`config.mk`:
```
export PLATFORM = asap7
export DESIGN_NAME = array_max_scan
export DESIGN_NICKNAME = d
export VERILOG_FILES = /design/src/rtl/array_pkg.sv /design/src/rtl/scan_cmp_track.sv /design/src/rtl/array_max_scan.sv
export SDC_FILE = /design/constraint.sdc
export NUM_CORES = 1
export LEC_CHECK = 0
export ABC_CLOCK_PERIOD_IN_PS = 180
export BUFFER_PORTS_ARGS = -buffer_cell BUFx2_ASAP7_75t_R
export CORE_ASPECT_RATIO = 0.7
export CORE_UTILIZATION = 50
export CORNER = BC
export CTS_CLUSTER_SIZE = 8
export DETAILED_ROUTE_END_ITERATION = 16
export MAX_ROUTING_LAYER = M5
export PLACE_DENSITY_LB_ADDON = 0.1
export SLEW_MARGIN = 20
export SYNTH_ARGS = -nofsm -noshare
export SYNTH_HDL_FRONTEND = slang
export SYNTH_HIERARCHICAL = 1
export SYNTH_MINIMUM_KEEP_SIZE = 0
export SYNTH_SLANG_ARGS = --single-unit
```
`constraint.sdc`:
```
# times in ps, capacitances in fF
create_clock -name clk -period 180 [get_ports clk]
set_input_delay 27 -clock clk [delete_from_list [all_inputs] [get_ports clk]]
set_output_delay 27 -clock clk [all_outputs]
set_load 1 [all_outputs]
```
`src/rtl/array_pkg.sv`:
```
`default_nettype none
// +----------------------------------------------------------------------+
// | array_pkg : shared types and default sizes for the array scan stage  |
// | Revision  : 1.0                                                       |
// +----------------------------------------------------------------------+
package array_pkg;

  typedef enum logic [1:0] {
    IDLE = 2'd0,
    SCAN = 2'd1,
    DONE = 2'd2
  } scan_state_t;

  localparam int DEF_N     = 8;
  localparam int DEF_WIDTH = 8;

endpackage
`default_nettype wire

```
`src/rtl/scan_cmp_track.sv`:
```
`default_nettype none
// +----------------------------------------------------------------------+
// | scan_cmp_track : registered value/index pair, load or keep-better    |
// | Revision       : 1.0                                                  |
// +----------------------------------------------------------------------+
module scan_cmp_track #(
  parameter int WIDTH    = 8,
  parameter int SELW     = 3,
  parameter bit FIND_MAX = 1'b1
) (
  input  logic             clk,
  input  logic             rst,
  input  logic             clr,
  input  logic             en,
  input  logic             load,
  input  logic [SELW-1:0]  idx,
  input  logic [WIDTH-1:0] data,
  output logic [WIDTH-1:0] val,
  output logic [SELW-1:0]  val_idx
);

  logic [WIDTH-1:0] val_q, val_d;
  logic [SELW-1:0]  idx_q, idx_d;
  logic             better;

  // Strict comparison so that ties keep the earliest index.
  generate
    if (FIND_MAX) begin : g_max
      assign better = (data > val_q);
    end else begin : g_min
      assign better = (data < val_q);
    end
  endgenerate

  always_comb begin
    val_d = val_q;
    idx_d = idx_q;
    if (clr) begin
      val_d = '0;
      idx_d = '0;
    end else if (en && (load || better)) begin
      val_d = data;
      idx_d = idx;
    end
  end

  always_ff @(posedge clk) begin
    if (rst) begin
      val_q <= '0;
      idx_q <= '0;
    end else begin
      val_q <= val_d;
      idx_q <= idx_d;
    end
  end

  assign val     = val_q;
  assign val_idx = idx_q;

endmodule
`default_nettype wire

```
`src/rtl/array_max_scan.sv`:
```
`default_nettype none
// +----------------------------------------------------------------------+
// | array_max_scan : walks the operand mux 0..len-1, tracks max (+index) |
// | Option ARRAY_SCAN_MIN_EN adds min_val/min_idx.   Revision : 1.0      |
// +----------------------------------------------------------------------+
module array_max_scan
  import array_pkg::*;
#(
  parameter  int N     = DEF_N,
  parameter  int WIDTH = DEF_WIDTH,
  localparam int SELW  = $clog2(N),
  localparam int LENW  = $clog2(N + 1)
) (
  input  logic             clk,
  input  logic             rst,
  input  logic             start,
  input  logic [LENW-1:0]  len,
  output logic [SELW-1:0]  mux_sel,
  input  logic [WIDTH-1:0] mux_data,
  output logic             busy,
  output logic             done,
  output logic [WIDTH-1:0] max_val,
  output logic [SELW-1:0]  max_idx
`ifdef ARRAY_SCAN_MIN_EN
  ,
  output logic [WIDTH-1:0] min_val,
  output logic [SELW-1:0]  min_idx
`endif
);

  localparam logic [LENW-1:0] N_LEN = LENW'(N);

  scan_state_t     state_q, state_d;
  logic [LENW-1:0] len_q, len_d;
  logic [SELW-1:0] mux_sel_q, mux_sel_d;
  logic            accept;
  logic            last_elem;
  logic            scan_en;
  logic            scan_load;

  always_comb begin
    state_d   = state_q;
    len_d     = len_q;
    mux_sel_d = mux_sel_q;
    accept    = 1'b0;
    last_elem = (LENW'(mux_sel_q) == (len_q - LENW'(1)));
    unique case (state_q)
      IDLE: begin
        if (start) begin
          accept    = 1'b1;
          len_d     = (len > N_LEN) ? N_LEN : len;
          mux_sel_d = '0;
          state_d   = (len == '0) ? DONE : SCAN;
        end
      end
      SCAN: begin
        if (last_elem) begin
          mux_sel_d = '0;
          state_d   = DONE;
        end else begin
          mux_sel_d = mux_sel_q + SELW'(1);
        end
      end
      DONE: begin
        mux_sel_d = '0;
        state_d   = IDLE;
      end
      default: begin
        mux_sel_d = '0;
        state_d   = IDLE;
      end
    endcase
  end

  always_ff @(posedge clk) begin
    if (rst) begin
      state_q   <= IDLE;
      len_q     <= '0;
      mux_sel_q <= '0;
    end else begin
      state_q   <= state_d;
      len_q     <= len_d;
      mux_sel_q <= mux_sel_d;
    end
  end

  assign scan_en   = (state_q == SCAN);
  assign scan_load = (mux_sel_q == '0);
  assign mux_sel   = mux_sel_q;
  assign busy      = (state_q == SCAN);
  assign done      = (state_q == DONE);

  // Results clear on an accepted start so a zero-length scan reports 0/0.
  scan_cmp_track #(
    .WIDTH    (WIDTH),
    .SELW     (SELW),
    .FIND_MAX (1'b1)
  ) u_max (
    .clk     (clk),
    .rst     (rst),
    .clr     (accept),
    .en      (scan_en),
    .load    (scan_load),
    .idx     (mux_sel_q),
    .data    (mux_data),
    .val     (max_val),
    .val_idx (max_idx)
  );

`ifdef ARRAY_SCAN_MIN_EN
  scan_cmp_track #(
    .WIDTH    (WIDTH),
    .SELW     (SELW),
    .FIND_MAX (1'b0)
  ) u_min (
    .clk     (clk),
    .rst     (rst),
    .clr     (accept),
    .en      (scan_en),
    .load    (scan_load),
    .idx     (mux_sel_q),
    .data    (mux_data),
    .val     (min_val),
    .val_idx (min_idx)
  );
`else
  // Only the max tracker is built in this configuration.
`endif

endmodule
`default_nettype wire

```
`asap7_excerpts/config.mk`:
```
# Excerpt of asap7/config.mk
# A value set with ?= is a default, which the design's own settings replace.
export DONT_USE_CELLS          = *x1p*_ASAP7* *xp*_ASAP7*
export DONT_USE_CELLS          += SDF* ICG*
export IO_PLACER_H             ?= M4
export IO_PLACER_V             ?= M5
export MIN_ROUTING_LAYER       ?= M2
export MIN_CLK_ROUTING_LAYER   ?= M4
export MAX_ROUTING_LAYER       ?= M7
```
`asap7_excerpts/tech.lef`:
```
# Excerpt of asap7/lef/asap7_tech_1x_201209.lef
LAYER M2
  TYPE ROUTING ;
  DIRECTION HORIZONTAL ;
  WIDTH 0.018 ;
  PITCH 0.045 0.036 ;
END M2
LAYER M3
  TYPE ROUTING ;
  DIRECTION VERTICAL ;
  PITCH 0.036 ;
  WIDTH 0.018 ;
END M3
LAYER M4
  TYPE ROUTING ;
  DIRECTION HORIZONTAL ;
  PITCH 0.048 ;
  WIDTH 0.024 ;
END M4
LAYER M5
  TYPE ROUTING ;
  DIRECTION VERTICAL ;
  PITCH 0.048 ;
  WIDTH 0.024 ;
END M5
LAYER M6
  TYPE ROUTING ;
  DIRECTION HORIZONTAL ;
  PITCH 0.064 ;
  WIDTH 0.032 ;
END M6
LAYER M7
  TYPE ROUTING ;
  DIRECTION VERTICAL ;
  PITCH 0.064 ;
  WIDTH 0.032 ;
  TYPE ROUTING ;
  DIRECTION VERTICAL ;
END M7
# Excerpt of asap7/lef/asap7sc7p5t_28_R_1x_220121a.lef
SITE asap7sc7p5t
  CLASS CORE ;
  SIZE 0.054 BY 0.270 ;
END asap7sc7p5t
```
`asap7_excerpts/setRC.tcl`:
```
# Excerpt of asap7/setRC.tcl
# Resistance in kohm and capacitance in fF, per um of wire. Final timing uses extracted values instead.
set_layer_rc -layer M2 -resistance 4.62311E-02 -capacitance 1.84542E-01
set_layer_rc -layer M3 -resistance 3.63251E-02 -capacitance 1.53955E-01
set_layer_rc -layer M4 -resistance 2.03083E-02 -capacitance 1.89434E-01
set_layer_rc -layer M5 -resistance 1.93005E-02 -capacitance 1.71593E-01
set_layer_rc -layer M6 -resistance 1.18619E-02 -capacitance 1.76146E-01
set_layer_rc -layer M7 -resistance 1.25311E-02 -capacitance 1.47030E-01
set_wire_rc -signal -resistance 3.23151E-02 -capacitance 1.73323E-01
set_wire_rc -clock -resistance 5.13971E-02 -capacitance 1.44549E-01
```
`asap7_excerpts/cells.lib`:
```
/* An excerpt, not the whole library; the values are those that the flow read. Cells: for some kinds
   of gate, the type with the most instances after synthesis (run 1). Some cells of the worst setup
   path after layout (run 1) are included. Delay tables are given for some arcs of that path. All
   files have the units and conditions of the first. Everything else is left out. */
/* asap7/lib/NLDM/asap7sc7p5t_AO_RVT_FF_nldm_211120.lib.gz */
library (asap7sc7p5t_AO_RVT_FF_nldm_211120) {
  delay_model : table_lookup;
  capacitive_load_unit (1,ff);
  leakage_power_unit : "1pW";
  time_unit : "1ps";
  voltage_unit : "1V";
  input_threshold_pct_fall : 50;
  input_threshold_pct_rise : 50;
  nom_temperature : 0;
  nom_voltage : 0.77;
  output_threshold_pct_fall : 50;
  output_threshold_pct_rise : 50;
  slew_lower_threshold_pct_fall : 10;
  slew_lower_threshold_pct_rise : 10;
  slew_upper_threshold_pct_fall : 90;
  slew_upper_threshold_pct_rise : 90;
  operating_conditions (PVT_0P77V_0C) {
    process : 1;
    temperature : 0;
    voltage : 0.77;
  }
  cell (AO211x2_ASAP7_75t_R) {
    area : 0.23328;
    leakage_power () {
      value : 124.736;
    }
    pin (Y) {
      direction : output;
      function : "(A1 * A2) + (B) + (C)";
    }
    pin (A1) {
      direction : input;
      capacitance : 0.99904;
      rise_capacitance : 0.983469;
      fall_capacitance : 0.99904;
    }
    pin (A2) {
      direction : input;
      capacitance : 0.946684;
      rise_capacitance : 0.937693;
      fall_capacitance : 0.946684;
    }
    pin (B) {
      direction : input;
      capacitance : 0.903784;
      rise_capacitance : 0.888468;
      fall_capacitance : 0.903784;
    }
    pin (C) {
      direction : input;
      capacitance : 0.944065;
      rise_capacitance : 0.944065;
      fall_capacitance : 0.942056;
    }
  }
}
/* asap7/lib/NLDM/asap7sc7p5t_INVBUF_RVT_FF_nldm_220122.lib.gz */
library (asap7sc7p5t_INVBUF_RVT_FF_nldm_211120) {
  lu_table_template (delay_template_7x7_x1) {
    variable_1 : input_net_transition;
    variable_2 : total_output_net_capacitance;
  }
  cell (BUFx3_ASAP7_75t_R) {
    area : 0.08748;
    pin (Y) {
      direction : output;
      function : "A";
      timing () {
        related_pin : "A";
        timing_sense : positive_unate;
        timing_type : combinational;
        cell_fall (delay_template_7x7_x1) {
          index_1 ("5, 10, 20, 40, 80, 160, 320");
          index_2 ("1.44, 2.88, 5.76, 11.52, 23.04, 46.08, 92.16");
          values ( \
            "12.1753, 13.7857, 16.5021, 21.2998, 30.376, 48.2728, 83.9723", \
            "13.7892, 15.4008, 18.1104, 22.91, 31.9999, 49.9048, 85.5989", \
            "16.8735, 18.4813, 21.196, 26.0084, 35.091, 52.977, 88.6855", \
            "21.4569, 23.1935, 26.0286, 30.9357, 40.0614, 57.9568, 93.6266", \
            "27.9178, 29.7985, 32.795, 37.8172, 47.0131, 64.9496, 100.498", \
            "36.7644, 38.8452, 42.1467, 47.4446, 56.6964, 74.5096, 110.114", \
            "49.6091, 51.953, 55.6697, 61.3955, 71.0156, 88.8578, 124.479" \
          );
        }
      }
    }
    pin (A) {
      direction : input;
      capacitance : 0.693513;
      rise_capacitance : 0.693366;
      fall_capacitance : 0.693513;
    }
  }
  cell (INVx1_ASAP7_75t_R) {
    area : 0.04374;
    leakage_power () {
      value : 32.6162;
    }
    pin (Y) {
      direction : output;
      function : "!A";
    }
    pin (A) {
      direction : input;
      capacitance : 0.683716;
      rise_capacitance : 0.683678;
      fall_capacitance : 0.683716;
    }
  }
}
/* asap7/lib/NLDM/asap7sc7p5t_OA_RVT_FF_nldm_211120.lib.gz */
library (asap7sc7p5t_OA_RVT_FF_nldm_211120) {
  lu_table_template (delay_template_7x7_x1) {
    variable_1 : input_net_transition;
    variable_2 : total_output_net_capacitance;
  }
  cell (OA211x2_ASAP7_75t_R) {
    area : 0.11664;
    leakage_power () {
      value : 109.87;
    }
    pin (Y) {
      direction : output;
      function : "(A1 * B * C) + (A2 * B * C)";
    }
    pin (A1) {
      direction : input;
      capacitance : 0.541166;
      rise_capacitance : 0.536639;
      fall_capacitance : 0.541166;
    }
    pin (A2) {
      direction : input;
      capacitance : 0.570419;
      rise_capacitance : 0.570067;
      fall_capacitance : 0.570419;
    }
    pin (B) {
      direction : input;
      capacitance : 0.437017;
      rise_capacitance : 0.437017;
      fall_capacitance : 0.430291;
    }
    pin (C) {
      direction : input;
      capacitance : 0.447261;
      rise_capacitance : 0.447261;
      fall_capacitance : 0.439142;
    }
  }
  cell (OAI21x1_ASAP7_75t_R) {
    area : 0.11664;
    pin (Y) {
      direction : output;
      function : "(!A1 * !A2) + (!B)";
      timing () {
        related_pin : "A2";
        timing_sense : negative_unate;
        timing_type : combinational;
        cell_rise (delay_template_7x7_x1) {
          index_1 ("5, 10, 20, 40, 80, 160, 320");
          index_2 ("0.72, 1.44, 2.88, 5.76, 11.52, 23.04, 46.08");
          values ( \
            "7.62249, 9.5004, 13.1941, 20.5259, 35.1274, 64.3086, 122.646", \
            "8.79694, 10.7015, 14.4116, 21.754, 36.3768, 65.5727, 123.861", \
            "10.6223, 12.7978, 16.8088, 24.1873, 38.8103, 68.0325, 126.366", \
            "13.2696, 15.9262, 20.5735, 28.794, 43.4584, 72.717, 131.206", \
            "17.2274, 20.5181, 26.2519, 36.0986, 52.9224, 82.4706, 140.835", \
            "23.354, 27.4966, 34.5892, 46.7621, 66.4664, 100.974, 160.968", \
            "32.9131, 38.2257, 47.4283, 62.7154, 87.3468, 128.026, 197.173" \
          );
        }
      }
    }
    pin (A1) {
      direction : input;
      capacitance : 1.23921;
      rise_capacitance : 1.23921;
      fall_capacitance : 1.22492;
    }
    pin (A2) {
      direction : input;
      capacitance : 1.07892;
      rise_capacitance : 1.07761;
      fall_capacitance : 1.07892;
    }
    pin (B) {
      direction : input;
      capacitance : 1.37889;
      rise_capacitance : 1.37827;
      fall_capacitance : 1.37889;
    }
  }
}
/* asap7/lib/NLDM/asap7sc7p5t_SIMPLE_RVT_FF_nldm_211120.lib.gz */
library (asap7sc7p5t_SIMPLE_RVT_FF_nldm_250407) {
  cell (AND2x2_ASAP7_75t_R) {
    area : 0.08748;
    cell_leakage_power : 91.3895;
    leakage_power () {
      value : 91.3895;
    }
    pin (Y) {
      direction : output;
      function : "(A * B)";
    }
    pin (A) {
      direction : input;
      capacitance : 0.565527;
      rise_capacitance : 0.565527;
      fall_capacitance : 0.554236;
    }
    pin (B) {
      direction : input;
      capacitance : 0.577011;
      rise_capacitance : 0.576139;
      fall_capacitance : 0.577011;
    }
  }
}
/* asap7/lib/NLDM/asap7sc7p5t_SEQ_RVT_FF_nldm_220123.lib */
library (asap7sc7p5t_SEQ_RVT_FF_nldm_220123) {
  lu_table_template (delay_template_7x7) {
    variable_1 : input_net_transition;
    variable_2 : total_output_net_capacitance;
  }
  cell (DFFHQNx1_ASAP7_75t_R) {
    area : 0.2916;
    leakage_power () {
      value : 150.698;
    }
    pin (QN) {
      direction : output;
      function : "IQN";
      timing () {
        related_pin : "CLK";
        timing_sense : non_unate;
        timing_type : rising_edge;
        cell_fall (delay_template_7x7) {
          index_1 ("5, 10, 20, 40, 80, 160, 320");
          index_2 ("0.72, 1.44, 2.88, 5.76, 11.52, 23.04, 46.08");
          values ( \
            "32.221, 35.789, 41.5655, 50.4255, 65.2031, 92.4605, 145.878", \
            "33.746, 37.3171, 43.095, 51.954, 66.7169, 93.9906, 147.409", \
            "36.461, 40.0331, 45.8049, 54.6668, 69.46, 96.7046, 150.123", \
            "40.3932, 43.9543, 49.7248, 58.5865, 73.3693, 100.627, 154.045", \
            "45.564, 49.1282, 54.8955, 63.7651, 78.5317, 105.809, 159.231", \
            "52.3004, 55.8437, 61.6145, 70.4879, 85.2735, 112.537, 165.966", \
            "60.604, 64.1543, 69.9242, 78.7897, 93.5819, 120.861, 174.31" \
          );
        }
      }
    }
    pin (CLK) {
      direction : input;
      capacitance : 0.52201;
      rise_capacitance : 0.517449;
      fall_capacitance : 0.52201;
    }
    pin (D) {
      direction : input;
      capacitance : 0.62135;
      rise_capacitance : 0.62135;
      fall_capacitance : 0.619256;
    }
    ff (IQN,IQNN) {
      clocked_on : "CLK";
      next_state : "!D";
    }
  }
}
```
# [After elaboration in Yosys (flattened, before gate mapping)]
# Cells that the tools add are included.
[classes] n_addsub=2 magnitude_cmp=2 eq_ne=5 mux=10 n_reduce_logical=8
[ops] cell="8-bit greater-than comparator" count=1
[ops] cell="2-bit two-way mux" count=3
[ops] cell="3-bit two-way mux" count=2
[ops] cell="3-bit one-hot mux with 2 select lines" count=1
[ops] cell="3-bit by 4-bit equality test with 1-bit output" count=1
[ops] cell="4-bit greater-than comparator (second input constant)" count=1
[ops] cell="4-bit zero test" count=1
[ops] cell="4-bit two-way mux" count=1
[ops] cell="2-bit inequality test (second input constant)" count=2
[ops] cell="2-bit one-hot mux with 2 select lines" count=1
[ops] cell="2-bit AND reduction" count=2
[ops] cell="4-bit by 1-bit subtractor with 4-bit output (second input constant)" count=1
[ops] cell="3-bit by 1-bit adder with 3-bit output (second input constant)" count=1
[ops] cell="3-bit zero test" count=1
[ops] cell="2-bit by 1-bit equality test with 1-bit output (second input constant)" count=1
[ops] cell="2-bit equality test (second input constant)" count=1
[ops] cell="2-bit zero test" count=1
[ops] cell="1-bit two-way mux" count=2
[ops] cell="2-bit OR reduction" count=1
[ops] cell="1-bit logical AND" count=1
[ops] cell="1-bit logical OR" count=1
[totals] regBits=20 input_bits=15 output_inout_bits=16 word_cells=32

# [Depth between registers and ports, before layout]
# Gate-level depths: netlist (run 1).
[logic_depth] depth_word=4 ltp_mapped=6 ltp_nobuf=5

# [Modules after synthesis]
# The synthesis (run 1) kept the hierarchy.
[modules_own_cells] mod="scan_cmp_track" instances=1 cells_per_inst=76 area_per_inst_um2=11.547 seq_area_each_um2=3.208
[modules_own_cells] mod="array_max_scan" instances=1 cells_per_inst=62 area_per_inst_um2=7.684 seq_area_each_um2=2.624

# [Least setup slack after synthesis (run 1)]
# Ideal clock, no wire load.
[synth_path] kind="register to register" startpoint="register u_max.val_q[2] (netlist: u_max/val[2])" endpoint="register u_max.val_q[3] (netlist: u_max/val[3])" arrival_time_ps=183.7 t_required_ps=164.8 path_slack_ps=-18.9 path_stages_with_launch=7 path_buffers=1 synth_period_minus_slack_ps=198.9 path_cell_list="DFFHQNx1 -> XNOR2x2 -> OR5x1 -> OAI21x1 -> BUFx5 -> AO211x2 -> OA211x2"
[synth_between] elab_chain_cells=3
[synth_rtl] item="from (decl)" line="scan_cmp_track.sv:22" source="logic [WIDTH-1:0] val_q, val_d;"
[synth_rtl] item="from (signal assigned)" line="scan_cmp_track.sv:52" source="val_q <= val_d;"
[synth_rtl] item="8-bit greater-than comparator" line="scan_cmp_track.sv:29" source="assign better = (data > val_q);"
[synth_rtl] item="1-bit logical OR" line="scan_cmp_track.sv:41" source="end else if (en && (load || better)) begin"
[synth_rtl] item="1-bit logical AND" line="scan_cmp_track.sv:41"
# Every way passes these cells.
# A chain may end at the register's enable or synchronous reset.

# [Worst setup path after layout (run 1)]
[layout_path] startpoint="register u_max.val_q[6] (netlist: u_max/val[6])" endpoint="register u_max.val_q[0] (netlist: u_max/val[0])"
# Same word-level chain as after synthesis.

# [Cells and area after synthesis (run 1), for the excerpt's cell types]
[synth_cells_by_type] cell_type="DFFHQNx1" count=20 total_area_um2=5.832
[synth_cells_by_type] cell_type="INVx1" count=20 total_area_um2=0.875
[synth_cells_by_type] cell_type="OA211x2" count=15 total_area_um2=1.750
[synth_cells_by_type] cell_type="AO211x2" count=11 total_area_um2=2.566
[synth_cells_by_type] cell_type="AND2x2" count=9 total_area_um2=0.787
[synth_cells_by_type] cell_type="OAI21x1" count=2 total_area_um2=0.233
[synth_cells_by_type] cell_type="other types (27)" count=61 total_area_um2=7.188
[synth_cells_by_type] cell_type="total" count=138 total_area_um2=19.231

# [Cell delays on the worst setup path of the routed design (run 1)]
# With extracted wires. A load is pins plus wire; the timer also models wire resistance, so a delay can differ from the table's value at that load.
[layout_launch] kind="register to register" launch_clock_arrival_ps=34.4
[layout_path_arcs] cell_type="DFFHQNx1" arc="CLK to QN" edges="rise to fall" input_wire_delay_ps=0.0 in_slew_ps=26.2 fanout=2 load_fF=2.87 arc_delay_ps=46.8 t_out_ps=81.1
[layout_path_arcs] cell_type="XNOR2x1" arc="A to Y" edges="fall to fall" input_wire_delay_ps=0.4 in_slew_ps=25.1 fanout=2 load_fF=1.43 arc_delay_ps=19.8 t_out_ps=101.4
[layout_path_arcs] cell_type="OR4x1" arc="C to Y" edges="fall to fall" input_wire_delay_ps=0.1 in_slew_ps=12.8 fanout=2 load_fF=1.79 arc_delay_ps=30.3 t_out_ps=131.8
[layout_path_arcs] cell_type="BUFx3" arc="A to Y" edges="fall to fall" input_wire_delay_ps=0.3 in_slew_ps=15.9 fanout=1 load_fF=1.14 arc_delay_ps=15.3 t_out_ps=147.3
[layout_path_arcs] cell_type="OAI21x1" arc="A2 to Y" edges="fall to rise" input_wire_delay_ps=0.1 in_slew_ps=5.6 fanout=3 load_fF=3.65 arc_delay_ps=15.2 t_out_ps=162.6
[layout_path_arcs] cell_type="BUFx6f" arc="A to Y" edges="rise to rise" input_wire_delay_ps=0.3 in_slew_ps=27.7 fanout=7 load_fF=7.69 arc_delay_ps=18.8 t_out_ps=181.6
[layout_path_arcs] cell_type="AO211x2" arc="C to Y" edges="rise to rise" input_wire_delay_ps=1.4 in_slew_ps=13.0 fanout=1 load_fF=0.54 arc_delay_ps=16.6 t_out_ps=199.7
[layout_path_arcs] cell_type="OA211x2" arc="B to Y" edges="rise to rise" input_wire_delay_ps=0.0 in_slew_ps=6.9 fanout=1 load_fF=1.15 arc_delay_ps=19.8 t_out_ps=219.5
[layout_path_end] arrival_time_ps=219.6 t_required_ps=207.7 path_slack_ps=-11.9

==> results of run 1 <==
## registers in the layout, indices dropped and copies added, names as in the netlist
name	count
len_q	4
u_max/val	8
mux_sel	3
u_max/val_idx	3
state_q	2
## power by group
part	internal (mW)	switching (mW)	leakage [nW]	total [mW]
Combinational	0.0860	0.0645	14.1	0.151
Sequential	0.181	0.00827	3.27	0.189
Clock	0.0361	0.0547	0.217	0.0908
Total	0.303	0.127	17.6	0.431
## synth_stat cells (all sizes together)
cell type	instances	area, µm²
INV	21	0.933
DFFHQN	20	5.83
OA211	15	1.75
AO211	11	2.57
AND2	10	0.933
XNOR2	10	1.66
AND3	7	0.612
OA21	7	0.714
BUF	6	0.598
NOR2	5	0.437
NAND2	3	0.262
OR3	3	0.262
AO221	2	0.306
AOI211	2	0.350
MAJ	2	0.262
OAI21	2	0.233
OAI22	2	0.292
OR4	2	0.204
AO21	1	0.0875
AOI21	1	0.117
AOI22	1	0.146
NOR3	1	0.160
OA22	1	0.146
OR2	1	0.0875
OR5	1	0.117
XOR2	1	0.160
## metrics by stage
stage / cell area (µm²) / power [mW] / setup slack [ps] / TNS, ps / cells
final: 25.5 / 0.431 / -11.9 / -107 / 236
after global placement: 24.7 / 0.341 / -17.1 / -167 / 227
after floorplan: 19.3 / 0.291 / -13.3 / -119 / 138
after detailed placement: 24.7 / 0.343 / -16.9 / -169 / 227
after global routing: 25.5 / 0.441 / -18.1 / -170 / 236
after CTS: 25.4 / 0.432 / -12.8 / -113 / 235
## worst min-delay path, delay by kind of cell
kind	cells	cell delay, ps
buffers and inverters	2	25
AO/OA/AOI/OAI	1	7
## path summary, 6_finish.rpt
check | start | endpoint | slack [ps] | depth (start not counted)
setup reg to reg | u_max/val[6] | u_max/val[0] | -12 | 7
hold reg to reg | state_q[1] | state_q[1] | 48 | 2
hold / removal | rst | state_q[1] | 11 | 3
setup / recovery | u_max/val[6] | u_max/val[0] | -12 | 7
## timing repair
action,in CTS,in global routing
setup buffers,3,1
pin swaps,3,2
hold endpoints to repair,1,0
endpoints found under the setup margin,11,11
hold buffers,1,0
## layout by cell type, fill, tap and decap left out, types with 2 or more instances in the layout
cell type	count
AND3x1	7
OA21x2	7
BUFx2	34
MAJx2	2
NAND2x1	3
DFFHQNx1	20
OR4x1	2
BUFx3	28
AOI211x1	2
XNOR2x2	6
INVx1	20
AND2x2	9
AO211x2	11
OR3x1	3
OAI21x1	2
BUFx6f	5
OAI22x1	2
OA211x2	15
NOR2x1	5
XNOR2x1	4
## kinds of logic (layout without fill, tap and decap cells)
kind of cell,count (synthesis),in the layout,share of synthesized area
compound gates,45,45,0.349
simple gates,33,33,0.160
buf+inv,27,89,0.0796
flops,20,20,0.303
xor+xnor,11,11,0.0948
fa+ha+maj,2,2,0.0136
## final cells by class
| cell class | count | area share |
|---|---|---|
| Timing Repair Buffer | 64 | 0.214 |
| Inverter | 21 | 0.0367 |
| Tap cell | 36 | 0.0412 |
| Clock buffer | 4 | 0.0132 |
| Sequential cell | 20 | 0.229 |
| Multi-Input combinational cell | 91 | 0.466 |
## per-layer routing
metal  GRT usage  vias up  routed length [µm]
M7             -        -                   0
M6             -        0                   0
M5        0.0264        0                  21
M4        0.0267       22                  33
M3         0.145       84                 172
M2         0.168      785                 163
M1             -      607                   -
==> reports/results.tsv, run 1 <==
stage	metric	value	unit
hold_path	hold_path_class	in2reg	
setup_path	worstPathRequired	208	ps
place	hpwl	330	µm
job	maxCapViolCount	0	
timing	min_period	192	ps
setup_path	startpoint_type	flip-flop	
final_layout	drive_gt1_frac	0.620	
clock_tree	cts.sinks	20	
logic_synthesis	syn-instance-count	138	
drt	drcViolationCount	0	
drt	drtIter0Drc	17	
pwr	ir_worst_vdd	4.83	mV
drt	routedWlPerCell	1.65	µm
final_layout	antennaDiodeCount	0	
timing	fin_ws	-11.9	ps
clock_tree	htreeDepth	1	
die	fp.dieW	9.41	µm
clock_tree	cts_buffer_depth	2	
final_layout	multi_input_area	11.9	µm²
outcome	violations	negative setup slack	
timing	fin_skew	2.51	ps
drt	vias	1498	
logic_synthesis	yosysSeqAreaShare	0.303	
grt	grt_pass1_vias	1466	
timing	worst-slew-pin-transition	50.4	ps
drt	routed_wirelength	390	µm
drt	viasPerCell	6.35	
setup_path	crit_slowest_cell	DFFHQNx1	
setup_path	arrival	220	ps
place	gp_routability_congestion	0.602	
clock_tree	cts_buffers	3	
timing	hold_viol	0	
setup_path	crit_buf_inv	2	
timing	slew_violations	0	
clock_tree	clock_latency	35	ps
logic_synthesis	synth_area	19.2	µm²
timing	holdWs	11.2	ps
final_layout	fillers	191	
logic_synthesis	yosys_warnings	33	
final_layout	final_util	0.713	
die	die_y	7.19	µm
setup_path	crit_chain	XNOR2x1, OR4x1, BUFx3, OAI21x1, BUFx6f, AO211x2, OA211x2	
setup_path	cp_top_family	compound AO/OA/AOI/OAI gates	
logic_synthesis	syn_nets	153	
place	place.port_buffers	30	
clock_tree	cts_tree	done	
pwr	p_leak	17.6	nW
pwr	powerDensity	16900	mW/mm²
logic_synthesis	ys_types	33	
grt	grt_util_all_layers	0.0979	
outcome	outcome	complete, but fails checks	
logic_synthesis	ys_ff_latch	20	
setup_path	cpPeakStageDelay	47	ps
timing	period_share	1.07	
final_layout	regArea	5.83	µm²
die	num_io_pins	31	
clock_tree	post_cts_resized	0	
logic_synthesis	synth_area_per_cell	0.139	µm²
grt	grt_max_degree	12	
timing	fmax	5210	MHz
clock_tree	cts.clk_slew.worst_paths	26	ps
final_layout	syn_to_final_growth	32.4	%
drt	ant_nets	0	
setup_path	worstSetupPathType	reg2reg	
die	die_area	67.7	µm²
timing	maxSlewHeadroom	0.843	
setup_path	end_kind	flip-flop	
setup_path	cp_max_fo	7	
die	core	35.7	µm²
drt	first_pass_iters	4	
timing	setup_viol	11	
die	rows	18	
grt	grt_pass1_wl	636	µm
clock_tree	cts-root-buf	BUFx2	
timing	rsz0062_at_grt	yes	
die	initial_core_util	0.539	
grt	gr-total-overflow	0	
final_layout	nets	216	
Power figures use the tool's default switching activity.
==> run 2, diff against run 1 <==
- REMOVE_ABC_BUFFERS: default -> 1
==> run 2 against run 1 <==
The flow still finishes with violations (negative setup slack). Die area unchanged. Cell count up 2.5%. Clock power shrank 2.6%. Via count fell by 0.13%. Non-clock buffer count grew 5. Setup slack lost 1.9 ps. Combinational power increased by 3%. Maximum frequency decreased by 1.0%. Design area increased by 2.4%. Critical path type unchanged. Critical endpoint is now u_max/val[1]. Largest cell class unchanged. Highest routed layer unchanged.
==> reports/results.tsv, run 2 (synthesized netlist as in run 1, its figures left out) <==
stage	metric	value	unit	change
die	initial_core_util	0.539		unchanged
setup_path	end_kind	flip-flop		
setup_path	arrival	228	ps	+9 ps
setup_path	reg2regPathDepth	6		-1
setup_path	crit_chain	XNOR2x1, OR4x1, AO221x2, BUFx6f, AO211x2, OA211x2		
place	place.port_buffers	30		unchanged
timing	worst-slew-pin-transition	47.9	ps	-2.47 ps
final_layout	syn_to_final_growth	35.6	%	
die	fp.dieW	9.41	µm	unchanged
grt	grt_pass1_wl	652	µm	+2.5%
drt	drtIter0Drc	43		+26
final_layout	nets	222		+2.8%
place	gp_routability_congestion	0.535		-11%
clock_tree	cts_buffer_depth	2		unchanged
drt	m2_length	161	µm	-1.2%
timing	rsz0062_at_grt	yes		
pwr	ir_worst_vdd	4.46	mV	-7.7%
clock_tree	cts_buffers	3		unchanged
pwr	p_leak	18.2	nW	+3.8%
place	hpwl	314	µm	-4.9%
grt	gr-total-overflow	0		unchanged
timing	period_share	1.08		+0.0108
clock_tree	htreeDepth	1		unchanged
setup_path	reg2reg_slack	-14	ps	-2 ps
clock_tree	cts.sinks	20		unchanged
pwr	total_power	0.432	mW	+0.35%
outcome	outcome	complete, but fails checks		
final_layout	antennaDiodeCount	0		unchanged
hold_path	holdPathEnd	state_q[1]		
setup_path	startpoint_type	flip-flop		
drt	m3_length	179	µm	+4.1%
die	die_y	7.19	µm	unchanged
grt	grt_max_degree	12		unchanged
die	rows	18		unchanged
drt	drcViolationCount	0		unchanged
job	maxCapViolCount	0		unchanged
clock_tree	clock_latency	35	ps	about the same
drt	vias	1496		-0.13%
hold_path	min_path_cells	3		unchanged
grt	grt_pass1_vias	1496		+2.0%
drt	wl_m4	36	µm	+9.1%
place	place_ws	-18.7	ps	-1.75 ps
die	die_area	67.7	µm²	unchanged
hold_path	hold_start	rst		
final_layout	stdcell_area	26.1	µm²	+2.4%
final_layout	fillers	176		-7.9%
setup_path	worstPathRequired	214	ps	+7 ps
drt	ant_nets	0		unchanged
setup_path	crit_slowest_cell	DFFHQNx1		
clock_tree	cts.clk_slew.worst_paths	26	ps	about the same
timing	setup_viol	11		unchanged
drt	routedWlPerCell	1.61	µm	-2.7%
setup_path	worstSetupPathType	reg2reg		
setup_path	cpPeakStageDelay	48	ps	about the same
drt	routed.top_layer	M5		
final_layout	final_cell_mix	BUFx2, BUFx3, INVx1, DFFHQNx1, OA211x2		
timing	slew_violations	0		unchanged
die	core	35.7	µm²	unchanged
grt	grt_util_all_layers	0.0993		+0.00137
drt	routed_wirelength	389	µm	-0.26%
final_layout	layout_commonest_cell	BUFx2		
hold_path	hold_path_class	in2reg		
timing	min_period	194	ps	+1.95 ps
timing	maxSlewHeadroom	0.850		+0.00771
timing	fin_skew	3.19	ps	+0.679 ps
timing	fin_ws	-13.9	ps	-1.95 ps
final_layout	drive_gt1_frac	0.626		+0.00621
final_layout	final_util	0.730		+0.0172
pwr	powerDensity	16600	mW/mm²	-2.0%
place	dpl_cell_area	24.7	µm²	+0.12%
drt	viasPerCell	6.18		-2.6%
clock_tree	cts-root-buf	BUFx2		
setup_path	cp_max_fo	7		unchanged
setup_path	timing.rr.start	u_max/val[4]		
final_layout	largest_reg_flops	8		unchanged
timing	hold_viol	0		unchanged
setup_path	reg2reg_to	u_max/val[1]		
die	num_io_pins	31		unchanged
clock_tree	cts_tree	done		
outcome	violations	negative setup slack		
drt	first_pass_iters	4		unchanged
timing	fmax	5160	MHz	-1.0%
[run 2: cell count changes in the layout (fill, tap and decap cells not counted)]
cell     delta
AND2x2      -1
AND2x4      +1
AOI21x1     +1
BUFx3       +5
[run 2: timing repair]
item / in CTS / in global routing
endpoints found under the setup margin: 11 / 11
setup buffers: 7 / 1
cloned: 1 / 0
resized for setup: 1 / 0
hold endpoints to repair: 1 / 0
pin swaps: 14 / 10
hold buffers: 1 / 0
[run 2: worst max-delay path: cells and delay by family (launching register included)]
kind / cells / cell delay, ps
AO/OA/AOI/OAI: 3 / 77
flip-flops: 1 / 48
AND/OR/NAND/NOR: 1 / 28
XOR/XNOR: 1 / 20
buffers and inverters: 1 / 19
[run 2: worst max-delay path by stage]
stage | slack [ps] | start | end | cells past startpoint
2_1_floorplan | -41 | u_max/val[4] | u_max/val[0] | 5
3_3_place_gp | -15 | u_max/val[6] | u_max/val[2] | 5
3_5_place_dp | -19 | u_max/val[6] | u_max/val[2] | 5
4_1_cts | -11 | u_max/val[4] | u_max/val_idx[0] | 6
5_1_grt | -19 | u_max/val[4] | u_max/val[3] | 6
6_report | -14 | u_max/val[4] | u_max/val[1] | 6
[run 2: report_power, final]
| group | internal (mW) | switching (mW) | leakage, nW | total, mW |
|---|---|---|---|---|
| clock network | 0.0360 | 0.0524 | 0.217 | 0.0884 |
| logic | 0.0889 | 0.0659 | 14.8 | 0.155 |
| registers | 0.181 | 0.00787 | 3.27 | 0.189 |
| total | 0.306 | 0.126 | 18.2 | 0.432 |
[run 2: layout make-up]
type,count,area [µm²],share of cell area
Sequential cell,20,5.83,0.224
Tap cell,36,1.05,0.0403
Timing Repair Buffer,69,5.88,0.225
Multi-Input combinational cell,92,12.0,0.462
Clock buffer,4,0.335,0.0129
Inverter,21,0.933,0.0358
[run 2: metal layers]
metal  vias to the layer above  track usage
M7                           -            -
M2                         781        0.179
M3                          76        0.146
M5                           0       0.0172
M4                          18       0.0273
M1                         621            -
M6                           0            -
[run 2: metrics by stage]
| stage | TNS [ps] | hold WS, ps | instances |
|---|---|---|---|
| floorplan | -438 | 22.3 | 132 |
| global placement | -157 | 39.5 | 228 |
| detailed placement | -193 | 39.9 | 228 |
| CTS | -104 | 11.2 | 241 |
| global route | -184 | 10.4 | 242 |
| finish | -134 | 12.3 | 242 |
==> run 3, diff against run 2 <==
- PLACE_DENSITY: default -> 0.8
- PLACE_DENSITY_LB_ADDON: 0.1 -> default
==> run 3 against run 2 <==
Combinational power decreased by 3%. Design area decreased by 2.7%. Register-to-register slack improved by 4 ps. Clock skew decreased by 0.63 ps. Cell count decreased by 2.9%. Largest power group unchanged. The flow still finishes with violations (negative setup slack).
==> reports/results.tsv, run 3 (synthesized netlist as in run 1, its figures left out) <==
stage	metric	value	unit	change
grt	grt_max_degree	12		unchanged
die	rows	18		unchanged
final_layout	multi_input_area	11.9	µm²	-1.5%
timing	rsz0062_at_grt	yes		
outcome	violations	negative setup slack		
grt	grt_pass1_vias	1436		-4.0%
drt	routed_wirelength	394	µm	+1.3%
final_layout	final_cell_mix	BUFx2, BUFx3, INVx1, DFFHQNx1, OA211x2		
final_layout	antennaDiodeCount	0		unchanged
grt	grt_pass1_wl	640	µm	-1.8%
pwr	p_leak	17.3	nW	-5.1%
drt	vias	1480		-1.1%
pwr	powerDensity	16900	mW/mm²	+2.1%
timing	maxSlewHeadroom	0.847		-0.00332
timing	slew_violations	0		unchanged
pwr	total_power	0.429	mW	-0.64%
clock_tree	cts_buffer_depth	2		unchanged
final_layout	final_util	0.711		-0.0196
drt	first_pass_iters	2		-2
place	place.port_buffers	30		unchanged
setup_path	startpoint_type	flip-flop		
clock_tree	htreeDepth	1		unchanged
setup_path	worstSetupPathType	reg2reg		
grt	gr-total-overflow	0		unchanged
final_layout	regArea	5.83	µm²	unchanged
drt	routedWlPerCell	1.68	µm	+4.3%
final_layout	largest_reg_flops	8		unchanged
timing	worst-slew-pin-transition	49.0	ps	+1.06 ps
final_layout	fillers	187		+6.3%
timing	hold_viol	0		unchanged
outcome	outcome	complete, but fails checks		
clock_tree	cts.clk_slew.worst_paths	26	ps	about the same
drt	viasPerCell	6.30		+1.9%
final_layout	nets	215		-3.2%
setup_path	arrival	217	ps	-11 ps
job	maxCapViolCount	0		unchanged
timing	final.setup.tns	-96.0	ps	+37.7 ps
die	die_y	7.19	µm	unchanged
drt	drtIter0Drc	42		-2.3%
final_layout	fin_cells	235		-2.9%
grt	grt_util_all_layers	0.0992		-0.000128
clock_tree	cts.sinks	20		unchanged
timing	fmax	5260	MHz	+2.1%
timing	min_period	190	ps	-3.92 ps
die	core	35.7	µm²	unchanged
setup_path	end_kind	flip-flop		
clock_tree	clock_latency	35	ps	about the same
drt	drcViolationCount	0		unchanged
pwr	ir_worst_vdd	5.54	mV	+24%
clock_tree	cts_buffers	3		unchanged
place	place_inst	227		-0.44%
die	fp.dieW	9.41	µm	unchanged
die	die_area	67.7	µm²	unchanged
place	gp_routability_congestion	0.535		about the same
final_layout	syn_to_final_growth	31.9	%	
timing	fin_ws	-9.94	ps	+3.92 ps
clock_tree	cts_tree	done		
drt	ant_nets	0		unchanged
die	num_io_pins	31		unchanged
hold_path	hold_path_class	in2reg		
timing	setup_viol	11		unchanged
timing	fin_skew	2.56	ps	-0.628 ps
die	initial_core_util	0.539		unchanged
place	hpwl	324	µm	+3.3%
setup_path	cp_max_fo	7		unchanged
clock_tree	cts-root-buf	BUFx2		
final_layout	drive_gt1_frac	0.618		-0.00812
timing	period_share	1.06		-0.0218
setup_path	worstPathRequired	207	ps	-7 ps
final_layout	layout_commonest_cell	BUFx2		
run 3: cell types whose count changed in the layout (fill, tap and decap cells not counted):
| cell | before | now |
|---|---|---|
| AND2x2 | 8 | 9 |
| AND2x4 | 2 | 1 |
| AOI21x1 | 2 | 1 |
| BUFx3 | 33 | 27 |
run 3: per-layer routing:
metal / up-vias / GRT usage / part of all wire / routed length [µm]
M2: 781 / 0.160 / 0.39 / 155
M7: - / - / 0 / 0
M5: 0 / 0.0343 / 0.048 / 19
M3: 77 / 0.157 / 0.48 / 190
M6: 0 / - / 0 / 0
M4: 20 / 0.0188 / 0.071 / 28
M1: 602 / - / - / -
run 3: cell type report:
class | count | share of cell area
sequential | 20 | 0.230
inverter | 21 | 0.0368
timing repair buffer | 63 | 0.211
clock buffer | 4 | 0.0132
multi-input combinational | 91 | 0.468
tap | 36 | 0.0414
run 3: critical path: stages (launching register included):
cell	delay [ps]
DFFHQNx1	50
XNOR2x1	19
OR4x1	27
BUFx3	15
OAI21x1	15
BUFx6f	19
AO211x2	17
OA211x2	20
run 3: where the power goes:
| group | internal (mW) | total, mW | leakage [nW] | switching [mW] |
|---|---|---|---|---|
| combinational | 0.0860 | 0.150 | 13.8 | 0.0639 |
| clock | 0.0361 | 0.0900 | 0.217 | 0.0540 |
| sequential | 0.181 | 0.190 | 3.27 | 0.00844 |
| total | 0.303 | 0.429 | 17.3 | 0.126 |
run 3: what timing repair did:
action,in CTS,in global routing
gates cloned,0,0
setup endpoints to repair,11,11
setup buffers,3,0
gates resized for setup,0,0
hold buffers,0,1
pin swaps,10,4
hold endpoints to repair,0,1
run 3: path summary, 6_finish.rpt:
| check | depth (start not counted) | to | slack [ps] | startpoint |
|---|---|---|---|---|
| max | 7 | u_max/val[1] | -10 | u_max/val[4] |
| max reg2reg | 7 | u_max/val[1] | -10 | u_max/val[4] |
| min reg2reg | 2 | state_q[1] | 48 | state_q[1] |
| min | 3 | state_q[1] | 11 | rst |
run 3: per-stage QoR:
step           cell area (µm²)  hold slack (ps)  setup WS, ps
6_report                  25.4             11.0         -9.94
5_1_grt                   25.4             10.8         -14.3
4_1_cts                   25.3           0.0356         -8.87
3_5_place_dp              24.7             39.4         -14.4
3_3_place_gp              24.7             39.2         -15.0
2_1_floorplan             18.6             22.3         -41.1
